**src/rtl/ex_muldiv.sv**
```systemverilog
// rtl/ex_muldiv.sv - EX-stage RV32M iterative multiply/divide unit; FAST_MUL_EN selects single-cycle multiply
module ex_muldiv #(
    parameter int XLEN = 32
) (
    input  logic            clk,
    input  logic            rst,
    input  logic            i_start,
    input  logic [2:0]      i_op,
    input  logic [XLEN-1:0] i_rs1_data,
    input  logic [XLEN-1:0] i_rs2_data,
    input  logic [4:0]      i_rd_index,
    input  logic            i_flush,
    input  logic            i_hold,
    output logic            o_stall,
    output logic            o_done,
    output logic [XLEN-1:0] o_result,
    output logic [4:0]      o_rd_index
);

    localparam logic [2:0] OP_MUL   = 3'd0;
    localparam logic [2:0] OP_MULH  = 3'd1;
    localparam logic [2:0] OP_MULHU = 3'd3;

    typedef enum logic [1:0] {IDLE, BUSY, DONE} state_t;

    state_t      state, state_next;
    logic [5:0]  cnt;
    logic [2:0]  op_q;
    logic        a_neg_q, b_neg_q;
    logic [31:0] opnd;       // multiplicand for multiply, divisor for divide
    logic [63:0] acc;        // multiply: {partial high, multiplier}; divide: {remainder, dividend/quotient}
    logic [4:0]  rd_q;
    logic [31:0] res_q;
    logic [4:0]  rd_out;

    logic        a_signed, b_signed, a_neg, b_neg;
    logic [31:0] a_mag, b_mag;
    logic        div_zero, div_ovf, fast_mul, is_fast;
    logic [31:0] fast_val, fast_mul_val;
`ifdef FAST_MUL_EN
    logic signed [63:0] fast_a, fast_b, fast_prod;
`endif

    // Operand decode: signedness per op, magnitudes, and the single-cycle special cases
    always_comb begin
        a_signed = i_op[2] ? !i_op[0] : (i_op != OP_MULHU);
        b_signed = i_op[2] ? !i_op[0] : (i_op == OP_MUL || i_op == OP_MULH);
        a_neg    = a_signed & i_rs1_data[31];
        b_neg    = b_signed & i_rs2_data[31];
        a_mag    = a_neg ? -i_rs1_data : i_rs1_data;
        b_mag    = b_neg ? -i_rs2_data : i_rs2_data;
        div_zero = i_op[2] && (i_rs2_data == 32'd0);
        div_ovf  = i_op[2] && !i_op[0] && (i_rs1_data == 32'h8000_0000) && (i_rs2_data == 32'hFFFF_FFFF);
`ifdef FAST_MUL_EN
        fast_a       = {{32{a_signed & i_rs1_data[31]}}, i_rs1_data};
        fast_b       = {{32{b_signed & i_rs2_data[31]}}, i_rs2_data};
        fast_prod    = fast_a * fast_b;
        fast_mul     = !i_op[2];
        fast_mul_val = (i_op == OP_MUL) ? fast_prod[31:0] : fast_prod[63:32];
`else
        fast_mul     = 1'b0;
        fast_mul_val = 32'd0;
`endif
        is_fast = div_zero || div_ovf || fast_mul;
        if (div_zero) begin
            fast_val = i_op[1] ? i_rs1_data : 32'hFFFF_FFFF;
        end else if (div_ovf) begin
            fast_val = i_op[1] ? 32'd0 : 32'h8000_0000;
        end else begin
            fast_val = fast_mul_val;
        end
    end

    logic [32:0] mul_sum, div_shift, div_trial;
    logic [63:0] step, prod;
    logic [31:0] quot, rem, final_val;

    // One radix-2 step plus the sign-corrected result used on the last step
    always_comb begin
        mul_sum   = {1'b0, acc[63:32]} + (acc[0] ? {1'b0, opnd} : 33'd0);
        div_shift = acc[63:31];
        div_trial = div_shift - {1'b0, opnd};
        if (op_q[2]) begin
            step = div_trial[32] ? {div_shift[31:0], acc[30:0], 1'b0}
                                 : {div_trial[31:0], acc[30:0], 1'b1};
        end else begin
            step = {mul_sum, acc[31:1]};
        end
        prod = (a_neg_q ^ b_neg_q) ? -step : step;
        quot = (a_neg_q ^ b_neg_q) ? -step[31:0] : step[31:0];
        rem  = a_neg_q ? -step[63:32] : step[63:32];
        if (op_q[2]) begin
            final_val = op_q[1] ? rem : quot;
        end else begin
            final_val = (op_q == OP_MUL) ? prod[31:0] : prod[63:32];
        end
    end

    // State register
    always_ff @(posedge clk or posedge rst) begin
        if (rst) begin
            state <= IDLE;
        end else begin
            state <= state_next;
        end
    end

    // Next-state logic and handshake outputs; flush overrides everything
    always_comb begin
        state_next = state;
        case (state)
            IDLE:    if (i_start) state_next = is_fast ? DONE : BUSY;
            BUSY:    if (cnt == 6'd31) state_next = DONE;
            DONE:    if (!i_hold) state_next = IDLE;
            default: state_next = IDLE;
        endcase
        if (i_flush) begin
            state_next = IDLE;
        end
        o_stall = !rst && (((state == IDLE) && i_start && !is_fast) || (state == BUSY));
        o_done  = (state == DONE);
    end

    // Datapath: capture on start, iterate while busy, register result only on DONE entry
    always_ff @(posedge clk or posedge rst) begin
        if (rst) begin
            cnt     <= 6'd0;
            op_q    <= 3'd0;
            a_neg_q <= 1'b0;
            b_neg_q <= 1'b0;
            opnd    <= 32'd0;
            acc     <= 64'd0;
            rd_q    <= 5'd0;
            res_q   <= 32'd0;
            rd_out  <= 5'd0;
        end else if (!i_flush) begin
            if ((state == IDLE) && i_start) begin
                op_q    <= i_op;
                a_neg_q <= a_neg;
                b_neg_q <= b_neg;
                opnd    <= i_op[2] ? b_mag : a_mag;
                acc     <= {32'd0, i_op[2] ? a_mag : b_mag};
                cnt     <= 6'd0;
                rd_q    <= i_rd_index;
                if (is_fast) begin
                    res_q  <= fast_val;
                    rd_out <= i_rd_index;
                end
            end else if (state == BUSY) begin
                acc <= step;
                cnt <= cnt + 6'd1;
                if (cnt == 6'd31) begin
                    res_q  <= final_val;
                    rd_out <= rd_q;
                end
            end
        end
    end

    assign o_result   = res_q;
    assign o_rd_index = rd_out;

endmodule

```
**config.mk**
```make
export PLATFORM = ihp-sg13g2
export DESIGN_NAME = ex_muldiv
export DESIGN_NICKNAME = d
export VERILOG_FILES = /design/src/rtl/ex_muldiv.sv
export SDC_FILE = /design/constraint.sdc
export NUM_CORES = 1
export LEC_CHECK = 0
export BUFFER_PORTS_ARGS = -buffer_cell sg13g2_buf_2
export CORE_MARGIN = 25
export CORE_UTILIZATION = 30
export DETAILED_ROUTE_END_ITERATION = 8
export GPL_TIMING_DRIVEN = 0
export MAX_ROUTING_LAYER = Metal4
export PLACE_DENSITY = 0.48
export SYNTH_ARGS = -nofsm -noshare
export SYNTH_HDL_FRONTEND = slang
export SYNTH_SLANG_ARGS = --single-unit
```
**constraint.sdc**
```tcl
create_clock -name clk -period 5.9 [get_ports clk]
set_clock_uncertainty 0.15 [all_clocks]
set_input_delay 0.295 -clock clk [delete_from_list [all_inputs] [get_ports clk]]
set_output_delay 0.295 -clock clk [all_outputs]
set_load 0.02 [all_outputs]
```
==> results of run 1 <==
sequential cells by signal (all words and copies together) (netlist names):
register	count
a_neg_q	1
op_q	3
o_rd_index	5
o_result	32
cnt	6
opnd	32
rd_q	5
b_neg_q	1
state	2
acc	64
what timing repair did:
action | in CTS | in global routing
pin swaps | 1 | 3
endpoints found under the setup margin | 18 | 13
endpoints found under the hold margin | 12 | 0
gates resized for setup | 5 | 7
hold buffers | 7 | 0
cloned | 0 | 0
through the flow:
stage | hold WS, ps | worst slack, ps | power, W | std cells | instance area (um2)
floorplan | 122.2 | 2674 | 0.005140 | 2842 | 34360
global placement | 123.4 | 998.4 | 0.006516 | 2926 | 35130
detailed placement | 127.6 | -653.1 | 0.006768 | 3146 | 36720
CTS | 58.02 | 25.56 | 0.008500 | 3211 | 39120
global route | 23.46 | 41.84 | 0.009036 | 3211 | 39130
finish | 128.6 | 259.5 | 0.008581 | 3211 | 39130
cell usage in the layout (no fill, tap or decap), types with 102 or more instances in the layout:
master,n
dfrbpq_1,151
xnor2_1,147
buf_2,168
nand2_1,295
inv_1,121
o21ai_1,332
a21oi_1,202
buf_1,444
and2_1,102
nor2_1,234
layer usage:
| metal | GRT usage | wire (um) |
|---|---|---|
| Metal2 | 0.2688 | 62080 |
| Metal3 | 0.1823 | 59600 |
| Metal4 | 0.01078 | 10930 |
| Metal5 | - | 0 |
area by class of cell:
type,count,area (um2)
clock buffers,49,2223
inverters,113,616.9
flip-flops and latches,151,7397
repair buffers,311,2495
plain buffers,399,4122
multi-input cells,2179,22230
fillers,7696,74550
clock inverters,9,48.99
where the power goes:
part	internal (W)	switching, W
registers	0.00183	0.000114
clock network	0.00121	0.000492
logic	0.00184	0.00309
total	0.00488	0.00370
final timing paths:
kind / to / slack (ps) / depth (start not counted)
setup / recovery: o_result[16] / 260 / 28
hold / removal: o_result[2] / 130 / 2
setup reg to reg: o_result[16] / 260 / 28
hold reg to reg: o_result[2] / 130 / 2
max in group asynchronous: acc[15] / 4320 / 6
min in group asynchronous: acc[26] / 510 / 4
tightest hold or removal path, delay by kind of cell (launching register included):
kind	cells	cell delay [ps]
simple gates	1	40
flops	1	170
compound gates	1	40
kinds of logic after synthesis:
family                    Yosys count
AOI/OAI and AO/OA                 724
xor gates and xnor gates          219
buffers and inverters             512
DFF                               151
muxes                              74
and+or+nand+nor                  1162
==> metrics.md, run 1 <==
| Metric | Value |
|---|---|
| Status | finished, violations left |
| Violated checks | fanout limit |
| Vias in the first global route | 21,960 |
| Clk root buf | buf_16 |
| Critical path origin | op_q[2] |
| Main combinational cell family by area after synthesis | simple AND/OR/NAND/NOR gates |
| Share of cells above drive strength 1 | 0.1102 |
| # Taps | 0 |
| Yosys cell types | 39 |
| Clk buf depth | 3 |
| Nets@finish | roughly 3,300 |
| Mapped Avg Cell Area | about 12 um2 |
| Worst Setup End Kind | register |
| Row cnt | a little under 90 |
| Slew @ Worst Pin | 568.9 ps |
| Wirelength, routed | roughly 130 mm |
| Leading area contributor after synthesis | dfrbpq_1 |
| #FFs+latches synth | 151 |
| Top post-synthesis cells by count | 332 x o21ai_1, 295 x nand2_1, 236 x buf_1 |
| Slowest Stage Delay on Critical Path | approximately 360 ps |
| Synth top area cells | dfrbpq_1 22%, o21ai_1 8.8%, nand2_1 6.2%, xnor2_1 6.2%, a21oi_1 5.3% |
| Mapped Area | 34,360 um2 |
| Antenna Diode Count | 0 |
| Via density | ~7.1 |
| Multiplexer share of the synthesized area | 0.03907 |
| Post-synthesis cell count | ~2,800 |
| H-tree levels | 5 |
| FMAX | ~0.18 GHz |
| CTS tree | done |
| Critical path arrival | ~5700 ps |
| Final Util | 0.3442 |
| Crit path required time | between 5000 and 6000 ps |
| Final Max Tran Viols | 0 |
| Routability congestion estimate | approximately 0.67 |
| Min-delay src | o_result[2] |
| Top Ports | around 120 |
| Setup CP Type | reg -> reg |
| Pleak | roughly 4800 nW |
| Final hold violations | 0 |
| Yosys warns | 1 |
| Hpwl dp | approximately 110 mm |
| Routed wire per std cell | between 40 and 50 um |
| Core Footprint | around 110,000 um2 |
| DR iter-0 viols | around 2,100 |
| Area added between synthesis and finish | 13.87% |
| Worst-Skew Late Latency | around 330 ps |
| Post-Route Setup TNS | 0 ps |
| Sequential area share after synthesis | 0.2153 |
| Worst Hold Class | reg -> reg |
| Pin count of the biggest net entering global routing | 17 |
| Critical path fanouts, max | 8 |
| Clock Pin Slew Worst Setup and Hold Paths | 20 ps |
| Pwr dens | ~220 nW/um2 |
| CP top delay family | buffers and inverters |
| Die ar. | 150,900 um2 |
| Post-synthesis xor/xnor area fraction | 0.09251 |
| Peak VDD IR | between 6 and 7 mV |
| Period utilization | 0.9560 |
| Synth top area share | 0.2153 |
| CTS sink count | about 150 |
| CP startpoint kind | register |
| Total grt overflow | 0 |
| Fraction of the mapped netlist area in simple logic gates | 0.3046 |
| Number of CTS-inserted buffers | 49 |
| Slowest stage cell, crit path | a221oi_1 |
| Global-route wire length before repair | 184.5 mm |
| Setup bufs post-CTS | 0 |
| CP dominant cell by count | buf_2 |
| Relative slew slack | 0.7731 |
| Final ANT Viol Nets | 0 |
| RSZ-0062 raised after global routing | false |
| Ys flop type | dfrbpq_1 |
| RR Startpoint | op_q[2] |
| Mapped Nets | approximately 2,900 |
| Initial antenna violation count | 0 |
| Total GRT Usage | 0.1561 |
| Die width | just under 400 um |
| First-pass iteration count of the detailed router | 5 |
| Port bufs | 84 |
| Count leader, synth | o21ai_1 |
| Starting density of the core | 0.3023 |
| Min Tclk post-route | ~5600 ps |
| Buf/Inv on CP | 23 |
| Final setup fails | 0 |
| Die Y | roughly 400 um |
| Vias | roughly 23,000 |
| Compound-cell area share of the yosys netlist | 0.2106 |
| Max-fanout violation count | 1 |
| DR DRC count | 0 |
| Max_cap viols | 0 |
Note: power is estimated with default switching activity, not from simulation.
==> run 2: changes to the inputs <==
ABC_AREA = 1   (was not set)
PLACE_DENSITY = 0.49   (was 0.48)
==> metrics.md, run 2 <==
| Metric | Value |
|---|---|
| Status | finished, violations left |
| Violated checks | fanout limit |
| Count leader, synth | nand2_1 |
| Die Y | 359.9 um |
| Initial antenna violation count | 0 |
| Routed wire per std cell | 35.25 um |
| Post-synthesis cell count | 2,594 |
| Register name with the most flops | acc |
| RR Startpoint | opnd[0] |
| DP Area | between 30,000 and 40,000 um2 |
| Row cnt | a little over 80 |
| DR iter-0 viols | roughly 1,500 |
| Core Footprint | around 95,000 um2 |
| CTS sink count | roughly 150 |
| Worst Setup EP | o_result[16] |
| Via density | 6.470 |
| Mapped Avg Cell Area | 11.10 um2 |
| Place WS | roughly 730 ps |
| Pin count of the biggest net entering global routing | 17 |
| Hold slack | roughly 73 ps |
| Port bufs | roughly 110 |
| Worst-Skew Late Latency | 310 ps |
| Max_cap viols | 0 |
| Area added between synthesis and finish | 14.78% |
| Worst R2R Path Depth | 53 |
| Total GRT Usage | 0.1410 |
| Vias in the first global route | around 18,000 |
| Mapped Area | 28,800 um2 |
| Pleak | 3984 nW |
| Buf/Inv on CP | 6 |
| Slowest Stage Delay on Critical Path | roughly 340 ps |
| Most frequent cells in the layout | 471 x nand2_1, 305 x inv_1, 270 x nor2_1 |
| Die ar. | approximately 130,000 um2 |
| Clk buf depth | 3 |
| Final Max Tran Viols | 0 |
| DR WL Metal3 | 48.31 mm |
| Yosys cell types | 36 |
| Critical path arrival | 5280 ps |
| Setup ws final | between 600 and 700 ps |
| Antenna Diode Count | 0 |
| Total grt overflow | 0 |
| #FFs+latches synth | roughly 150 |
| Hpwl dp | 86.88 mm |
| Finished Cell Area | 33,060 um2 |
| Number of CTS-inserted buffers | 49 |
| Wirelength, routed | 102.0 mm |
| Fill cells | between 6,000 and 7,000 |
| Period utilization | 0.8906 |
| Critical path fanouts, max | 8 |
| Slowest stage cell, crit path | nor2b_1 |
| Sequential area share after synthesis | 0.2568 |
| Commonest non-fill, non-tap cell in the layout | nand2_1 |
| Max-fanout violation count | 1 |
| Post-Route Setup TNS | 0 ps |
| Yosys warns | 1 |
| CP top delay family | simple AND/OR/NAND/NOR gates |
| Die width | 359.9 um |
| CP Depth | 53 |
| Worst Setup End Kind | register |
| Setup bufs post-CTS | 0 |
| Top post-synthesis cells by count | 471 x nand2_1, 296 x inv_1, 270 x nor2_1 |
| Critical path origin | opnd[0] |
| Clk root buf | buf_16 |
| DRT Metal2 WL | approximately 47 mm |
| Final Util | 0.3493 |
| CP startpoint kind | register |
| Setup slack, reg-to-reg | ~650 ps |
| FMAX | 0.1903 GHz |
| Top Ports | between 100 and 150 |
| Mapped Nets | between 2,000 and 3,000 |
| First-pass iteration count of the detailed router | 5 |
| Starting density of the core | 0.3043 |
| Clock Pin Slew Worst Setup and Hold Paths | approximately 20 ps |
| CP dominant cell by count | nand2_2 |
| Nets@finish | 2,963 |
| Synth top area cells | dfrbpq_1 26%, nand2_1 12%, a21oi_1 7.0%, nor2_1 6.8%, nand3_1 6.6% |
| Share of cells above drive strength 1 | 0.1272 |
| Crit path required time | slightly below 6000 ps |
| Ys flop type | dfrbpq_1 |
| Metal4 wire length | ~7.1 mm |
| Flip-flop count of the largest register after layout | 64 |
| Routability congestion estimate | 0.6843 |
| Synth top area share | 0.2568 |
| Global-route wire length before repair | roughly 150 mm |
| Slew @ Worst Pin | about 370 ps |
| RSZ-0062 raised after global routing | false |
| End of the worst register-to-register path | o_result[16] |
| Worst Hold Class | in -> reg |
| Min Tclk post-route | 5254 ps |
| Vias | 18,720 |
| CTS tree | done |
| Post-CTS Hold Fix Bufs | 5 |
| Peak VDD IR | around 7.7 mV |
| FF/Latch Area | between 7000 and 8000 um2 |
| # Taps | 0 |
| CTS resizes | 0 |
| Setup CP Type | reg -> reg |
| Final hold violations | 0 |
| DR DRC count | 0 |
| Pwr dens | around 200 nW/um2 |
| Leading area contributor after synthesis | dfrbpq_1 |
| Final setup fails | 0 |
| Relative slew slack | 0.8521 |
| Multi-input logic area | around 18,000 um2 |
| H-tree levels | 5 |
| DR top layer | Metal4 |
| Final ANT Viol Nets | 0 |
==> run 2: cell types whose count changed after synthesis, sizes merged, moves of 27 or more <==
cell,previous run,this run
nand3,80,210
xor2,72,7
inv,113,311
nand2,296,547
a221oi,65,2
nand4,62,15
buf,399,189
and2,102,6
mux2,74,0
o21ai,332,190
a21o,35,8
nor3,98,55
nor4,48,5
nor2,236,296
==> run 2: how the worst min path moves through the flow <==
stage                  start  endpoint  slack, ps  depth (start not counted)
2_1_floorplan         cnt[3]    cnt[3]        110                          2
3_3_place_gp          cnt[3]    cnt[3]        130                          2
3_5_place_dp          cnt[3]    cnt[3]        130                          2
4_1_cts        i_rs2_data[0]   opnd[0]         40                          3
5_1_grt        i_rs2_data[0]   opnd[0]         60                          3
6_report             i_op[0]   op_q[0]         70                          3
==> run 2: power by group <==
part | internal [W] | switching [W]
combinational | 0.00102 | 0.00208
sequential | 0.00175 | 0.000125
clock | 0.00121 | 0.000475
total | 0.00398 | 0.00268
==> run 2: final cells by class <==
cell class / count / share of cell area
buffer: 189 / 0.05976
clock buffer: 49 / 0.06723
clock inverter: 9 / 0.001482
multi-input combinational: 1943 / 0.5345
inverter: 311 / 0.05318
sequential: 151 / 0.2237
timing repair buffer: 241 / 0.06009
==> run 2: layer usage <==
| metal | GRT usage | vias to the layer above |
|---|---|---|
| Metal5 | - | - |
| Metal4 | 0.006479 | 0 |
| Metal3 | 0.1751 | 786 |
| Metal2 | 0.2328 | 8869 |
| Metal1 | - | 9064 |
==> run 2: stage by stage <==
| step | total power, W | std cells |
|---|---|---|
| after floorplan | 0.003863 | 2594 |
| after global placement | 0.004836 | 2700 |
| after detailed placement | 0.004920 | 2830 |
| after CTS | 0.006616 | 2893 |
| after global routing | 0.007029 | 2893 |
| final | 0.006665 | 2893 |
==> run 2: worst register-to-register path: cells and delay by family, from the launching register on <==
kind / cells / stage delay [ps]
XOR/XNOR: 1 / 160
AO/OA/AOI/OAI: 4 / 510
buffers and inverters: 6 / 830
AND/OR/NAND/NOR: 42 / 3200
flip-flops: 1 / 260
==> run 2: logic make-up after synthesis <==
family          after synthesis  share of synthesized area
xor+xnor                    130                    0.06552
simple gates               1294                     0.3755
compound gates              519                     0.1724
buf+inv                     500                     0.1297
flops                       151                     0.2568
==> run 3: changes to the inputs <==
clock period = 6.2 ns   (was 5.9 ns; I/O delays follow)
==> metrics.md, run 3 (same netlist as run 2, synthesis figures left out) <==
| Metric | Value |
|---|---|
| Peak VDD IR | ~7.3 mV |
| Post-Route Setup TNS | 0 ps |
| H-tree levels | 5 |
| Min Tclk post-route | around 5200 ps |
| Final hold violations | 0 |
| Worst R2R Path Depth | 53 |
| Vias | roughly 19,000 |
| DP Area | just over 30,000 um2 |
| Crit path required time | around 6200 ps |
| Global-route wire length before repair | 145.2 mm |
| DR DRC count | 0 |
| Clk buf depth | 3 |
| Nets@finish | between 2,000 and 3,000 |
| Die width | around 360 um |
| CP Depth | 53 |
| RSZ-0062 raised after global routing | false |
| FMAX | roughly 0.19 GHz |
| Worst-Skew Late Latency | 310 ps |
| Total grt overflow | 0 |
| Period utilization | 0.8422 |
| Initial antenna violation count | 0 |
| Area added between synthesis and finish | 14.61% |
| CP startpoint kind | register |
| Clk root buf | buf_16 |
| # Taps | 0 |
| Wirelength, routed | about 100 mm |
| Pin count of the biggest net entering global routing | 17 |
| Setup CP Type | reg -> reg |
| Antenna Diode Count | 0 |
| Final ANT Viol Nets | 0 |
| Flip-flop count of the largest register after layout | 64 |
| Most frequent cells in the layout | 471 x nand2_1, 305 x inv_1, 270 x nor2_1 |
| Max-fanout violation count | 1 |
| Share of cells above drive strength 1 | 0.1273 |
| Commonest non-fill, non-tap cell in the layout | nand2_1 |
| Port bufs | roughly 110 |
| Starting density of the core | 0.3043 |
| Slew @ Worst Pin | about 360 ps |
| Number of CTS-inserted buffers | just under 50 |
| Finished Cell Area | ~33,000 um2 |
| Vias in the first global route | 18,190 |
| Die ar. | 129,500 um2 |
| Register name with the most flops | acc |
| CTS sink count | approximately 150 |
| Total GRT Usage | 0.1410 |
| Violated checks | fanout limit |
| CP dominant cell by count | nand2_2 |
| DR iter-0 viols | 1,506 |
| CP top delay family | simple AND/OR/NAND/NOR gates |
| Final setup fails | 0 |
| Hold slack | approximately 52 ps |
| Slowest Stage Delay on Critical Path | approximately 330 ps |
| Routability congestion estimate | ~0.7 |
| Relative slew slack | 0.8548 |
| Core Footprint | around 95,000 um2 |
| Routed wire per std cell | about 35 um |
| Clock Pin Slew Worst Setup and Hold Paths | roughly 20 ps |
| Hpwl dp | 86.88 mm |
| WHS Path Cells | 3 |
| Status | finished, violations left |
| Pleak | around 4000 nW |
| Via density | about 6.5 |
| Final Max Tran Viols | 0 |
| Pwr dens | about 190 nW/um2 |
| Row cnt | 81 |
| Top Ports | 116 |
| CTS tree | done |
| First-pass iteration count of the detailed router | 5 |
| Slowest stage cell, crit path | nor2b_1 |
| Critical path arrival | between 5000 and 6000 ps |
| Critical path fanouts, max | 8 |
| Max_cap viols | 0 |
| Worst Setup End Kind | register |
| Worst Hold Class | in -> reg |
| Buf/Inv on CP | 6 |
| Die Y | about 360 um |
-- run 3: changes by cell type in the layout (fill, tap and decap cells not counted) --
cell and delta:
dlygate4sd3_1 -3
-- run 3: layout make-up --
| type | count | area, um2 |
|---|---|---|
| Timing Repair Buffer | 238 | 1938 |
| Clock inverter | 9 | 48.99 |
| Inverter | 311 | 1758 |
| Clock buffer | 49 | 2223 |
| Fill cell | 6499 | 61630 |
| Buffer | 189 | 1976 |
| Sequential cell | 151 | 7397 |
| Multi-Input combinational cell | 1943 | 17670 |
-- run 3: worst register-to-register path: cells and delay by family, from the launching register on --
| kind | cells | stage delay (ps) |
|---|---|---|
| buffers and inverters | 6 | 820 |
| AOI/OAI and AO/OA | 4 | 500 |
| and+or+nand+nor | 42 | 3180 |
| xor gates and xnor gates | 1 | 170 |
| DFF | 1 | 260 |
-- run 3: final timing paths --
kind                                 to          start  slack, ps
max reg2reg                o_result[16]        opnd[0]        980
min                             rd_q[4]  i_rd_index[4]         50
min in group asynchronous        cnt[5]            rst        490
max                        o_result[16]        opnd[0]        980
max in group asynchronous       opnd[5]            rst       4480
min reg2reg                      cnt[3]         cnt[3]        140
-- run 3: what timing repair did --
item | 4_1_cts | 5_1_grt
setup buffers | 0 | 0
resized for setup | 0 | 0
hold buffers | 2 | 0
hold endpoints to repair | 2 | 0
-- run 3: per-stage QoR --
step                instances    util  power (W)  setup slack (ps)
CTS                      2890  0.3488   0.006294              1007
floorplan                2594       -   0.003676              2516
detailed placement       2830  0.3245   0.004682              1033
global route             2890  0.3488   0.006688             564.3
finish                   2890  0.3488   0.006341             978.5
global placement         2700  0.3145   0.004602              1509
-- run 3: report_power, final --
part           internal, W  total, W  switching, W
Combinational     0.000968   0.00295       0.00198
Sequential         0.00167   0.00179      0.000119
Clock              0.00115   0.00160      0.000450
Total              0.00379   0.00634       0.00255
-- run 3: layer usage --
metal,wire length (um),GRT usage,vias to the layer above
Metal5,0,-,-
Metal4,6633,0.006479,0
Metal3,48240,0.1751,787
Metal2,47110,0.2328,8809
Metal1,-,-,9064
